**config.mk**
```make
export PLATFORM = ihp-sg13g2
export DESIGN_NAME = pc_frame_rx
export DESIGN_NICKNAME = d
export VERILOG_FILES = /design/src/rtl/pc_net_pkg.sv /design/src/rtl/serial_byte_rx.sv /design/src/rtl/pc_frame_rx.sv
export SDC_FILE = /design/constraint.sdc
export NUM_CORES = 1
export LEC_CHECK = 0
export BUFFER_PORTS_ARGS = -buffer_cell sg13g2_buf_2
export CAP_MARGIN = 5
export CELL_PAD_IN_SITES_DETAIL_PLACEMENT = 0
export CELL_PAD_IN_SITES_GLOBAL_PLACEMENT = 1
export CORE_ASPECT_RATIO = 0.6
export CORE_MARGIN = 25
export CORE_UTILIZATION = 30
export DETAILED_ROUTE_END_ITERATION = 12
export MAX_ROUTING_LAYER = Metal4
export PLACE_DENSITY = 0.54
export SLEW_MARGIN = 20
export SYNTH_ARGS = -nofsm -noshare
export SYNTH_HDL_FRONTEND = slang
export SYNTH_SLANG_ARGS = --single-unit
export TNS_END_PERCENT = 50
```
**constraint.sdc**
```tcl
create_clock -name clk -period 4 [get_ports clk]
set_input_delay 0.2 -clock clk [delete_from_list [all_inputs] [get_ports clk]]
set_output_delay 0.2 -clock clk [all_outputs]
set_load 0.02 [all_outputs]
```
**src/rtl/pc_net_pkg.sv**
```systemverilog
// Shared definitions for the PC/hub serial network: frame geometry, broadcast
// address and the bit-level receiver state encoding.
package pc_net_pkg;

    localparam int MAC_BYTES     = 6;
    localparam int PAYLOAD_BYTES = 70;
    localparam int FRAME_BYTES   = 2 * MAC_BYTES + PAYLOAD_BYTES;

    localparam logic [47:0] BROADCAST_MAC = 48'hFFFF_FFFF_FFFF;

    typedef enum logic [2:0] {
        ST_IDLE,
        ST_START,
        ST_DATA,
        ST_STOP,
        ST_WAIT_HIGH
    } bit_state_t;

    // Byte idx of a MAC in wire order (byte 0 is the most significant).
    function automatic logic [7:0] mac_byte(input logic [47:0] mac, input int idx);
        logic [47:0] t;
        t = mac >> (8 * (MAC_BYTES - 1 - idx));
        return t[7:0];
    endfunction

endpackage

```
**src/rtl/serial_byte_rx.sv**
```systemverilog
// Serial byte receiver: 2-flop synchronizer, start/data/stop bit FSM and
// LSB-first shifter. Emits one byte_done or frame_bit_err pulse per character.
module serial_byte_rx #(
    parameter int CLKS_PER_BIT = 4
) (
    input  logic       clk,
    input  logic       reset,
    input  logic       rx,
    output logic [7:0] rx_byte,
    output logic       byte_done,
    output logic       frame_bit_err,
    output logic       line_idle
);
    import pc_net_pkg::*;

    localparam int CW = $clog2(CLKS_PER_BIT);
    localparam logic [CW-1:0] HALF_LAST = CW'(CLKS_PER_BIT / 2 - 1);
    localparam logic [CW-1:0] BIT_LAST  = CW'(CLKS_PER_BIT - 1);

    bit_state_t      state;
    logic            rx_meta;
    logic            rxs;
    logic            rxs_d;
    logic [CW-1:0]   cnt;
    logic [2:0]      bit_idx;
    logic [7:0]      shreg;

    assign line_idle = (state == ST_IDLE);

    always_ff @(posedge clk or posedge reset) begin
        if (reset) begin
            rx_meta       <= 1'b1;
            rxs           <= 1'b1;
            rxs_d         <= 1'b1;
            state         <= ST_IDLE;
            cnt           <= '0;
            bit_idx       <= '0;
            shreg         <= '0;
            rx_byte       <= '0;
            byte_done     <= 1'b0;
            frame_bit_err <= 1'b0;
        end else begin
            rx_meta       <= rx;
            rxs           <= rx_meta;
            rxs_d         <= rxs;
            byte_done     <= 1'b0;
            frame_bit_err <= 1'b0;
            case (state)
                ST_IDLE: begin
                    if (rxs_d && !rxs) begin
                        state <= ST_START;
                        cnt   <= '0;
                    end
                end
                // Re-check the start bit at mid-bit to reject line glitches.
                ST_START: begin
                    if (cnt == HALF_LAST) begin
                        cnt     <= '0;
                        bit_idx <= '0;
                        state   <= rxs ? ST_IDLE : ST_DATA;
                    end else begin
                        cnt <= cnt + 1'b1;
                    end
                end
                ST_DATA: begin
                    if (cnt == BIT_LAST) begin
                        cnt     <= '0;
                        shreg   <= {rxs, shreg[7:1]};
                        bit_idx <= bit_idx + 1'b1;
                        if (bit_idx == 3'd7) state <= ST_STOP;
                    end else begin
                        cnt <= cnt + 1'b1;
                    end
                end
                ST_STOP: begin
                    if (cnt == BIT_LAST) begin
                        cnt <= '0;
                        if (rxs) begin
                            rx_byte   <= shreg;
                            byte_done <= 1'b1;
                            state     <= ST_IDLE;
                        end else begin
                            frame_bit_err <= 1'b1;
                            state         <= ST_WAIT_HIGH;
                        end
                    end else begin
                        cnt <= cnt + 1'b1;
                    end
                end
                ST_WAIT_HIGH: begin
                    if (rxs) state <= ST_IDLE;
                end
                default: state <= ST_IDLE;
            endcase
        end
    end

endmodule

```
**src/rtl/pc_frame_rx.sv**
```systemverilog
// PC receive frame engine: counts bytes into frames, filters on destination
// MAC (own or broadcast), captures source MAC and streams accepted payload.
module pc_frame_rx #(
    parameter int CLKS_PER_BIT = 4,
    parameter int FRAME_BYTES  = 82,
    parameter int GAP_BITS     = 16
) (
    input  logic        clk,
    input  logic        reset,
    input  logic [47:0] mac_address,
    input  logic        rx,
    output logic [7:0]  data_out,
    output logic        data_valid,
    output logic [47:0] src_mac,
    output logic        frame_start,
    output logic        frame_done,
    output logic        frame_drop,
    output logic        frame_err
);
    import pc_net_pkg::*;

    localparam int BW = $clog2(FRAME_BYTES);
    localparam logic [BW-1:0] LAST_DST  = BW'(MAC_BYTES - 1);
    localparam logic [BW-1:0] LAST_SRC  = BW'(2 * MAC_BYTES - 1);
    localparam logic [BW-1:0] LAST_BYTE = BW'(FRAME_BYTES - 1);
    localparam int GAP_CYCLES = GAP_BITS * CLKS_PER_BIT;
    localparam int GW = $clog2(GAP_CYCLES + 1);
    localparam logic [GW-1:0] GAP_LAST = GW'(GAP_CYCLES - 1);

    logic [7:0]    rx_byte;
    logic          byte_done;
    logic          frame_bit_err;
    logic          line_idle;
    logic [BW-1:0] byte_cnt;
    logic          match;
    logic          bcast;
    logic          match_n;
    logic          bcast_n;
    logic          accept;
    logic [47:0]   src_shadow;
    logic [GW-1:0] gap_cnt;

    serial_byte_rx #(.CLKS_PER_BIT(CLKS_PER_BIT)) u_byte_rx (
        .clk           (clk),
        .reset         (reset),
        .rx            (rx),
        .rx_byte       (rx_byte),
        .byte_done     (byte_done),
        .frame_bit_err (frame_bit_err),
        .line_idle     (line_idle)
    );

    // Both flags start at 1 each frame and can only fall during bytes 0-5.
    always_comb begin
        match_n = match & (rx_byte == mac_byte(mac_address, int'(byte_cnt)));
        bcast_n = bcast & (rx_byte == mac_byte(BROADCAST_MAC, int'(byte_cnt)));
    end

    assign accept = match | bcast;

    always_ff @(posedge clk or posedge reset) begin
        if (reset) begin
            byte_cnt    <= '0;
            match       <= 1'b1;
            bcast       <= 1'b1;
            src_shadow  <= '0;
            src_mac     <= '0;
            data_out    <= '0;
            data_valid  <= 1'b0;
            frame_start <= 1'b0;
            frame_done  <= 1'b0;
            frame_drop  <= 1'b0;
            frame_err   <= 1'b0;
            gap_cnt     <= '0;
        end else begin
            data_valid  <= 1'b0;
            frame_start <= 1'b0;
            frame_done  <= 1'b0;
            frame_drop  <= 1'b0;
            frame_err   <= 1'b0;
            if (frame_bit_err) begin
                frame_err <= 1'b1;
                byte_cnt  <= '0;
                match     <= 1'b1;
                bcast     <= 1'b1;
                gap_cnt   <= '0;
            end else if (byte_done) begin
                gap_cnt <= '0;
                if (byte_cnt == '0) frame_start <= 1'b1;
                if (byte_cnt <= LAST_DST) begin
                    match <= match_n;
                    bcast <= bcast_n;
                end else if (byte_cnt <= LAST_SRC) begin
                    src_shadow <= {src_shadow[39:0], rx_byte};
                    if (byte_cnt == LAST_SRC && accept) src_mac <= {src_shadow[39:0], rx_byte};
                end else if (accept) begin
                    data_out   <= rx_byte;
                    data_valid <= 1'b1;
                end
                if (byte_cnt == LAST_BYTE) begin
                    frame_done <= accept;
                    frame_drop <= !accept;
                    byte_cnt   <= '0;
                    match      <= 1'b1;
                    bcast      <= 1'b1;
                end else begin
                    byte_cnt <= byte_cnt + 1'b1;
                end
            end else if (byte_cnt != '0 && line_idle) begin
                // A silent line inside a frame means the sender went away.
                if (gap_cnt == GAP_LAST) begin
                    frame_err <= 1'b1;
                    byte_cnt  <= '0;
                    match     <= 1'b1;
                    bcast     <= 1'b1;
                    gap_cnt   <= '0;
                end else begin
                    gap_cnt <= gap_cnt + 1'b1;
                end
            end else begin
                gap_cnt <= '0;
            end
        end
    end

endmodule

```
# Word level (Yosys, flattened, before mapping)
# Index checks and enable logic that the tools add are counted.
# word_totals
regBits,146
input_bits,51
out_inout_bits,61
word_cells,138
# classes
add_sub_neg,5
n_lt_le_gt_ge,2
eq_ne,19
shifts,2
muxes,59
bitwise,6
reduce_logical,23
# ops
operator,n
$mux 7,9
$shr 48x32->8,1
$shr 48x32->8 const A,1
$mux 1,34
$mux 3,9
$eq 8x8->1,2
$pmux 3 s5,1
$add 7x1->7 const B,2
$ne 2x1->1 const B,6
$reduce_and 5->1,2
$reduce_and 3->1,3
$reduce_bool 3->1,3
$mux 2,4
$sub 3x7->8 const A,1
$eq 7x4->1 const B,1
$eq 7x6->1 const B,1
$eq 7x7->1 const B,1
$le 7x3->1 const B,1
$le 7x4->1 const B,1
$logic_not 7->1,1
$reduce_bool 7->1,1
$eq 3x2->1 const B,2
$eq 3x3->1 const B,2
$pmux 2 s3,1
other kinds (18),26

# Logic depth before layout (Yosys ltp)
# Gate-level depths: netlist (run 1).
# depth
word_depth,8
mapped_depth,10

# Hierarchy
# A second synthesis (run 1) with hierarchy kept.
# unflattened
cells_unflattened,511
area_unflattened_um2,11896.6
# by_module_without_submodules
module,instances,cells_per_inst,area_per_inst_um2,seq_area_each_um2
pc_frame_rx,1,407,9597.8,5731.7
serial_byte_rx,1,104,2298.8,1420.7

# Least setup slack after synthesis (run 1)
# Ideal clock, no wire load.
# synth_timing
path_type,register to register
startpoint,register byte_cnt[3]
endpoint,register match
setup_ns,0.132
t_arrival_ns,1.137
required_time_ns,3.868
slack_ns,2.730
path_stages_with_launch,9
path_buffers,1
period_less_slack_ns,1.270
cell_sequence,dfrbpq_1 buf_8 nor4_2 nor2_1 nor4_2 nand4_1 or4_1 nor4_2 a221oi_1
# synth_via
elab_chain_len,8
elab_cells_between_ends,15
classes_between,1 x add/sub; 1 x order compare; 3 x eq/ne; 1 x shift; 4 x mux; 1 x bitwise; 4 x reduce/logical
# synth_lines
element,line_no,rtl
"start, declared",pc_frame_rx.sv:34,logic [BW-1:0] byte_cnt;
"start signal, assigned",pc_frame_rx.sv:107,byte_cnt <= byte_cnt + 1'b1;
$sub 3x7->8,pc_net_pkg.sv:22,t = mac >> (8 * (MAC_BYTES - 1 - idx));
$shr 48x32->8,pc_net_pkg.sv:22,
$eq 8x8->1,pc_frame_rx.sv:55,"match_n = match & (rx_byte == mac_byte(mac_address, int'(byte_cnt)));"
$and 1x1->1,pc_frame_rx.sv:55,
$mux 1,pc_frame_rx.sv:90,if (byte_cnt <= LAST_DST) begin
$mux 1,pc_frame_rx.sv:100,if (byte_cnt == LAST_BYTE) begin
$mux 1,pc_frame_rx.sv:87,end else if (byte_done) begin
$mux 1,pc_frame_rx.sv:81,if (frame_bit_err) begin
"end signal, assigned",pc_frame_rx.sv:91,match <= match_n;
"end, declared",pc_frame_rx.sv:35,logic match;
# Several ways; a longest one is shown, not always the timed one. The select of a mux whose other input is x is not followed.
# A chain may end at the register's enable or synchronous reset.

# Worst setup path in the final report (run 1)
# layout_timing
startpoint,register byte_cnt[0]
endpoint,register match
# The elaborated chain is that of the path after synthesis.

==> impl_metrics.tcl, run 1 <==
set metrics [dict create \
    core-area_um2 40300 \
    viasPerCell 6.34 \
    end_kind "register" \
    violations "max-fanout violations" \
    final_cell_area_um2 14700 \
    setup_viol 0 \
    pwr-share-clk_pct 38.6 \
    antenna_cells 0 \
    p_per_area_nw_per_um2 303 \
    cts_tree "built" \
    clockBufferDepth 3 \
    tns_ns 0 \
    max_cap_viol_count 0 \
    fin_util_pct 36.5 \
    leakage_nw 1700 \
    cts_buffers 49 \
    area_growth_pct 20.1 \
    finalHoldViolCount 0 \
    die_area_um2 64200 \
    ys_seq_elements 146 \
    grt_pass1_vias 5240 \
    final_cell_mix "146 x dfrbpq_1, 124 x mux2_1, 111 x buf_2, 51 x buf_1, 34 x o21ai_1" \
    io_buffers 111 \
    combPwrFrac_pct 12.4 \
    grt_antenna_before_repair 0 \
    finalCritPeriodShare_pct 45.3 \
    crit_arrival_ns 2.04 \
    io_pins 112 \
    synth_area_um2 12200 \
    grt_pass1_wl_um 37900 \
    dieWidth_um 311 \
    grt-ovfl-total 0 \
    p_sw_share_pct 20.3 \
    cts_root_buf "buf_8" \
    rows 41 \
    cts_resized 0 \
    grt_max_degree 17 \
    clock_latency_ns 0.37 \
    die_h_um 206 \
    start_kind "register" \
    start_util_pct 30.4 \
    p_total_mw 4.45 \
    p_seq_share_pct 48.9 \
    netlist_instances 546 \
    regToRegSetupSlack_ns 2.19 \
    ctsHtreeMaxLevel 5 \
    dp_hpwl_um 19800 \
    min_period_ns 1.81 \
    synth.distinct_cells 35 \
    drt_iter0_drc 139 \
    required_ns 4.23 \
    via_count 4638 \
    yosysWarnings 1 \
    postRouteAntennaNets 0 \
    place_area_um2 13100 \
    n_tap_cell 0 \
    ir_worst_vdd_mv 2.82 \
    hold_path_class "primary input to async pin" \
    crit_type "register to register" \
    dpl.cell_count 668 \
    final_nets 771 \
    synth_area_per_cell_um2 22.4 \
    final_common_cell "dfrbpq_1" \
    drt_first_pass_iters 4 \
    fmax_ghz 0.552 \
    route.detailed.wl_per_inst_um 34.9 \
    post-route-drc-count 0 \
    layout-drive-gt1-share_pct 23.8 \
    drv_fanout 1 \
    slew_headroom_pct 86.0 \
    gp_congestion 0.697 \
    worst_pin_slew_ns 0.350 \
    fin_cells 732 \
    internal_power_mw 3.54 \
    path_max_fanout 7 \
    p_sw_uw 903 \
    finClkSkew_ns 0.00579 \
    grt_usage_pct 7.15 \
    syn_nets 597 \
    finalWirelength_um 25600 \
    rsz0062_at_grt "false" \
    status "finished with violations" \
    finalMaxSlewViolations 0 \
    clock_sinks 146 \
    synth_seq_area_share_pct 58.4 \
    path_clk_slew_ns 0.03 \
]
==> metrics by stage <==
stage	hold WS, ns	worst slack, ns
finish	0.149	2.19
global route	0.136	2.03
CTS	0.114	2.23
detailed placement	0.184	2.24
global placement	0.185	2.24
floorplan	0.184	1.10
==> final timing paths <==
path	startpoint	end	cells after the start
setup / recovery	byte_cnt[0]$_DFFE_PP0P_	match$_DFFE_PP1P_	8
hold / removal	reset	src_mac[10]$_DFFE_PP0P_	2
setup reg to reg	byte_cnt[0]$_DFFE_PP0P_	match$_DFFE_PP1P_	8
hold reg to reg	u_byte_rx.rx_meta$_DFF_PP1_	u_byte_rx.rxs$_DFF_PP1_	0
max in group asynchronous	reset	src_shadow[30]$_DFFE_PP0P_	7
min in group clk	u_byte_rx.rx_meta$_DFF_PP1_	u_byte_rx.rxs$_DFF_PP1_	0
==> layout make-up <==
cell class                 instances  area (um2)
clock buffer                      49        1500
clock inverter                    14        76.2
fill                            2507       25600
inverter                          15        83.5
multi-input combinational        345        4490
sequential                       146        7150
timing repair buffer             163        1390
==> Yosys cell counts, drive strengths merged <==
master	number	area, um2
a21o	4	50.8
a21oi	15	136
a221oi	5	72.6
a22oi	6	65.1
and2	3	27.2
and3	2	25.4
and4	3	47.2
buf	40	515
dfrbpq	146	7150
inv	15	83.5
mux2	124	2250
mux4	3	114
nand2	29	210
nand2b	10	90.7
nand3	18	163
nand3b	6	76.2
nand4	8	87.1
nor2	33	247
nor2b	10	102
nor3	12	123
nor4	5	98.0
o21ai	34	308
or2	4	36.3
or4	2	29.0
xnor2	6	87.1
xor2	3	43.5
==> kinds of logic (layout without fill, tap and decap cells) <==
family,Yosys count,after routing,synth area share [%]
XOR/XNOR,9,9,1.07
multiplexers,127,127,19.3
AND/OR/NAND/NOR,145,145,11.1
AO/OA/AOI/OAI,64,64,5.17
buffers and inverters,55,241,4.89
flip-flops,146,146,58.4
==> per-layer routing <==
layer / routed length [um] / vias to the layer above / track usage, % / part of all wire [%]
Metal1: - / 2406 / - / -
Metal2: 12400 / 2199 / 11.1 / 49
Metal3: 13000 / 33 / 9.59 / 51
Metal4: 103 / 0 / 0 / 0.40
Metal5: 0 / - / - / 0
==> power groups by stage <==
stage	combinational (mW)	clock, mW	sequential, mW
6_report	0.553	1.72	2.18
5_1_grt	0.613	1.81	2.19
4_1_cts	0.556	1.74	2.18
3_5_place_dp	0.553	0	2.19
3_3_place_gp	0.547	0	2.19
2_1_floorplan	0.489	0	2.16
==> critical path, stage by stage (launching register included) <==
cell      delay, ns
dfrbpq_1       0.23
buf_1          0.15
buf_1          0.23
nand4_1        0.29
a21oi_1        0.20
o21ai_1        0.08
or4_1          0.18
nor4_2         0.22
a221oi_1       0.11
==> flip-flops by register name (all words and copies together) (netlist names), 2 cells and up <==
signal             count
u_byte_rx.shreg        8
u_byte_rx.state        3
u_byte_rx.bit_idx      3
u_byte_rx.rx_byte      8
data_out               8
gap_cnt                7
u_byte_rx.cnt          2
src_mac               48
byte_cnt               7
src_shadow            40
==> timing repair <==
item | 4_1_cts | 5_1_grt
hold buffers | 1 | 0
setup buffers | 0 | 0
hold endpoints to repair | 1 | 0
(Power assumes the default switching activity.)
==> run 2, diff against run 1 <==
--- a/config.mk
+++ b/config.mk
@@ -14,7 +14,7 @@
 export CORE_UTILIZATION = 30
 export DETAILED_ROUTE_END_ITERATION = 12
 export MAX_ROUTING_LAYER = Metal4
-export PLACE_DENSITY = 0.54
+export PLACE_DENSITY = 0.56
 export SLEW_MARGIN = 20
 export SYNTH_ARGS = -nofsm -noshare
 export SYNTH_HDL_FRONTEND = slang
==> constraint.sdc (replaced) <==
create_clock -name clk -period 1.5 [get_ports clk]
set_input_delay 0.075 -clock clk [delete_from_list [all_inputs] [get_ports clk]]
set_output_delay 0.075 -clock clk [all_outputs]
set_load 0.02 [all_outputs]
==> run 2 against run 1 <==
The flow still finishes with violations (max-fanout violations). Wire length up 1.7%. Critical path depth is the same. Worst hold slack worse by 0.073 ns. Global-route usage increased by 0.21 points. Clock power grew to 2.7 times the previous value. Combinational power grew to 3.0 times the previous value. Via count rose by 1.7%. Non-clock buffer count rose by 28. Flip-flop and latch count stayed put. Critical path type unchanged. Critical endpoint unchanged. Largest power group unchanged.
==> impl_metrics.tcl, run 2 (same netlist as run 1, synthesis figures left out) <==
set metrics [dict create \
    place_area_um2 13500 \
    route.detailed.wl_per_inst_um 34.2 \
    min_period_ns 1.41 \
    largest_register_ffs 48 \
    clockBufferDepth 3 \
    critPathBufInv 1 \
    crit_arrival_ns 1.64 \
    regMostFlops "src_mac" \
    finalCritPeriodShare_pct 93.8 \
    final_nets 799 \
    dpl.cell_count 693 \
    dp_hpwl_um 20400 \
    ctsHtreeMaxLevel 5 \
    worst_pin_slew_ns 0.263 \
    wl_metal4_um 175 \
    final_common_cell "dfrbpq_1" \
    grt_pass1_wl_um 39300 \
    end_kind "register" \
    ir_worst_vdd_mv 11.9 \
    fin_cells 760 \
    final_cell_area_um2 15100 \
    cts_tree "built" \
    path_cells "nor4_2 > buf_1 > nand2_1 > o21ai_1 > nand2_1 > or4_1 > nor4_2 > a221oi_1" \
    grt_usage_pct 7.36 \
    grt_max_degree 17 \
    crit_type "register to register" \
    drv_fanout 1 \
    leakage_nw 1680 \
    grt-ovfl-total 0 \
    setup_slack_ns 0.0934 \
    drt_iter0_drc 226 \
    crit_family "simple AND/OR/NAND/NOR gates" \
    wl_metal2_um 12700 \
    clock_latency_ns 0.37 \
    finClkSkew_ns 0.00696 \
    clock_sinks 146 \
    rows 41 \
    grt_pass1_vias 5303 \
    required_ns 1.74 \
    status "finished with violations" \
    core-area_um2 40300 \
    layout-drive-gt1-share_pct 26.8 \
    finalWirelength_um 26000 \
    finalMaxSlewViolations 0 \
    die_h_um 206 \
    p_per_area_nw_per_um2 795 \
    io_pins 112 \
    fmax_ghz 0.711 \
    hold_path_class "primary input to async pin" \
    die_area_um2 64200 \
    fillerInstances 2478 \
    tns_ns 0 \
    critPathSlowestCell "dfrbpq_1" \
    io_buffers 111 \
    slew_headroom_pct 89.5 \
    rsz0062_at_grt "true" \
    cts_buffers 49 \
    final_cell_mix "144 x dfrbpq_1, 124 x mux2_1, 124 x buf_2, 52 x buf_1, 41 x buf_8" \
    postRouteAntennaNets 0 \
    start_kind "register" \
    post-route-drc-count 0 \
    wl_metal3_um 13100 \
    area_growth_pct 23.4 \
    via_count 4718 \
    max_cap_viol_count 0 \
    drt_first_pass_iters 4 \
    setup_viol 0 \
    path_clk_slew_ns 0.03 \
    largestRegisters "src_mac (48), src_shadow (40)" \
    dp_slack_ns -0.0265 \
    cpPeakStageDelay_ns 0.24 \
    viasPerCell 6.21 \
    n_tap_cell 0 \
    start_util_pct 30.4 \
    gp_congestion 0.699 \
    violations "max-fanout violations" \
    finalHoldViolCount 0 \
    path_max_fanout 8 \
    dieWidth_um 311 \
    antenna_cells 0 \
    grt_antenna_before_repair 0 \
    cts_root_buf "buf_8" \
]
## run 2: changes by cell type in the layout (fill, tap and decap cells not counted)
cell	previous run	this run
buf_8	33	41
buf_2	111	124
inv_1	28	27
buf_4	0	6
dfrbpq_2	0	2
dfrbpq_1	146	144
buf_1	51	52
inv_4	0	1
## run 2: repair_timing
item | in CTS | in global routing
resized for setup | 0 | 6
setup endpoints to repair | 1 | 10
hold buffers | 1 | 0
setup buffers | 1 | 2
endpoints found under the hold margin | 1 | 0
## run 2: metrics by stage
step	hold WS [ns]	power [mW]	util, %
after floorplan	0.126	7.04	-
after global placement	0.184	7.37	33.4
after detailed placement	0.184	7.41	33.4
after CTS	0.0736	12.1	37.4
after global routing	0.0830	12.5	37.5
final	0.0754	12.0	37.5
## run 2: path summary, 6_finish.rpt
kind	start	to	slack [ns]	cells after the start
setup / recovery	byte_cnt[4]$_DFFE_PP0P_	match$_DFFE_PP1P_	0.09	8
hold / removal	reset	u_byte_rx.bit_idx[2]$_DFFE_PP0P_	0.08	3
setup reg to reg	byte_cnt[4]$_DFFE_PP0P_	match$_DFFE_PP1P_	0.09	8
hold reg to reg	u_byte_rx.rx_meta$_DFF_PP1_	u_byte_rx.rxs$_DFF_PP1_	0.19	0
max in group asynchronous	reset	data_out[5]$_DFFE_PP0P_	1.00	4
min in group clk	rx	u_byte_rx.rx_meta$_DFF_PP1_	0.18	3
## run 2: area by class of cell
cell class,count,area [um2],share of cell area (%)
clock inverters,14,76.2,0.504
clock buffers,49,1500,9.95
flip-flops and latches,146,7160,47.4
inverters,15,88.9,0.588
multi-input cells,345,4490,29.7
repair buffers,191,1790,11.9
## run 2: report_power, final
| group | switching (mW) | internal (mW) | total [mW] |
|---|---|---|---|
| clock | 1.40 | 3.19 | 4.59 |
| sequential | 0.169 | 5.61 | 5.78 |
| combinational | 0.880 | 0.770 | 1.65 |
| total | 2.45 | 9.57 | 12.0 |
## run 2: per-layer routing
layer	vias up	track usage [%]	part of all wire, %
Metal1	2456	-	-
Metal2	2235	11.6	49
Metal3	27	9.79	51
Metal4	0	0	0.67
Metal5	-	-	0
## run 2: worst register-to-register path: cells and delay by family (launching register included)
family                 cells  stage delay (ns)
buffers and inverters      1             0.13
AO/OA/AOI/OAI              2             0.21
AND/OR/NAND/NOR            5             0.70
flip-flops                 1             0.24
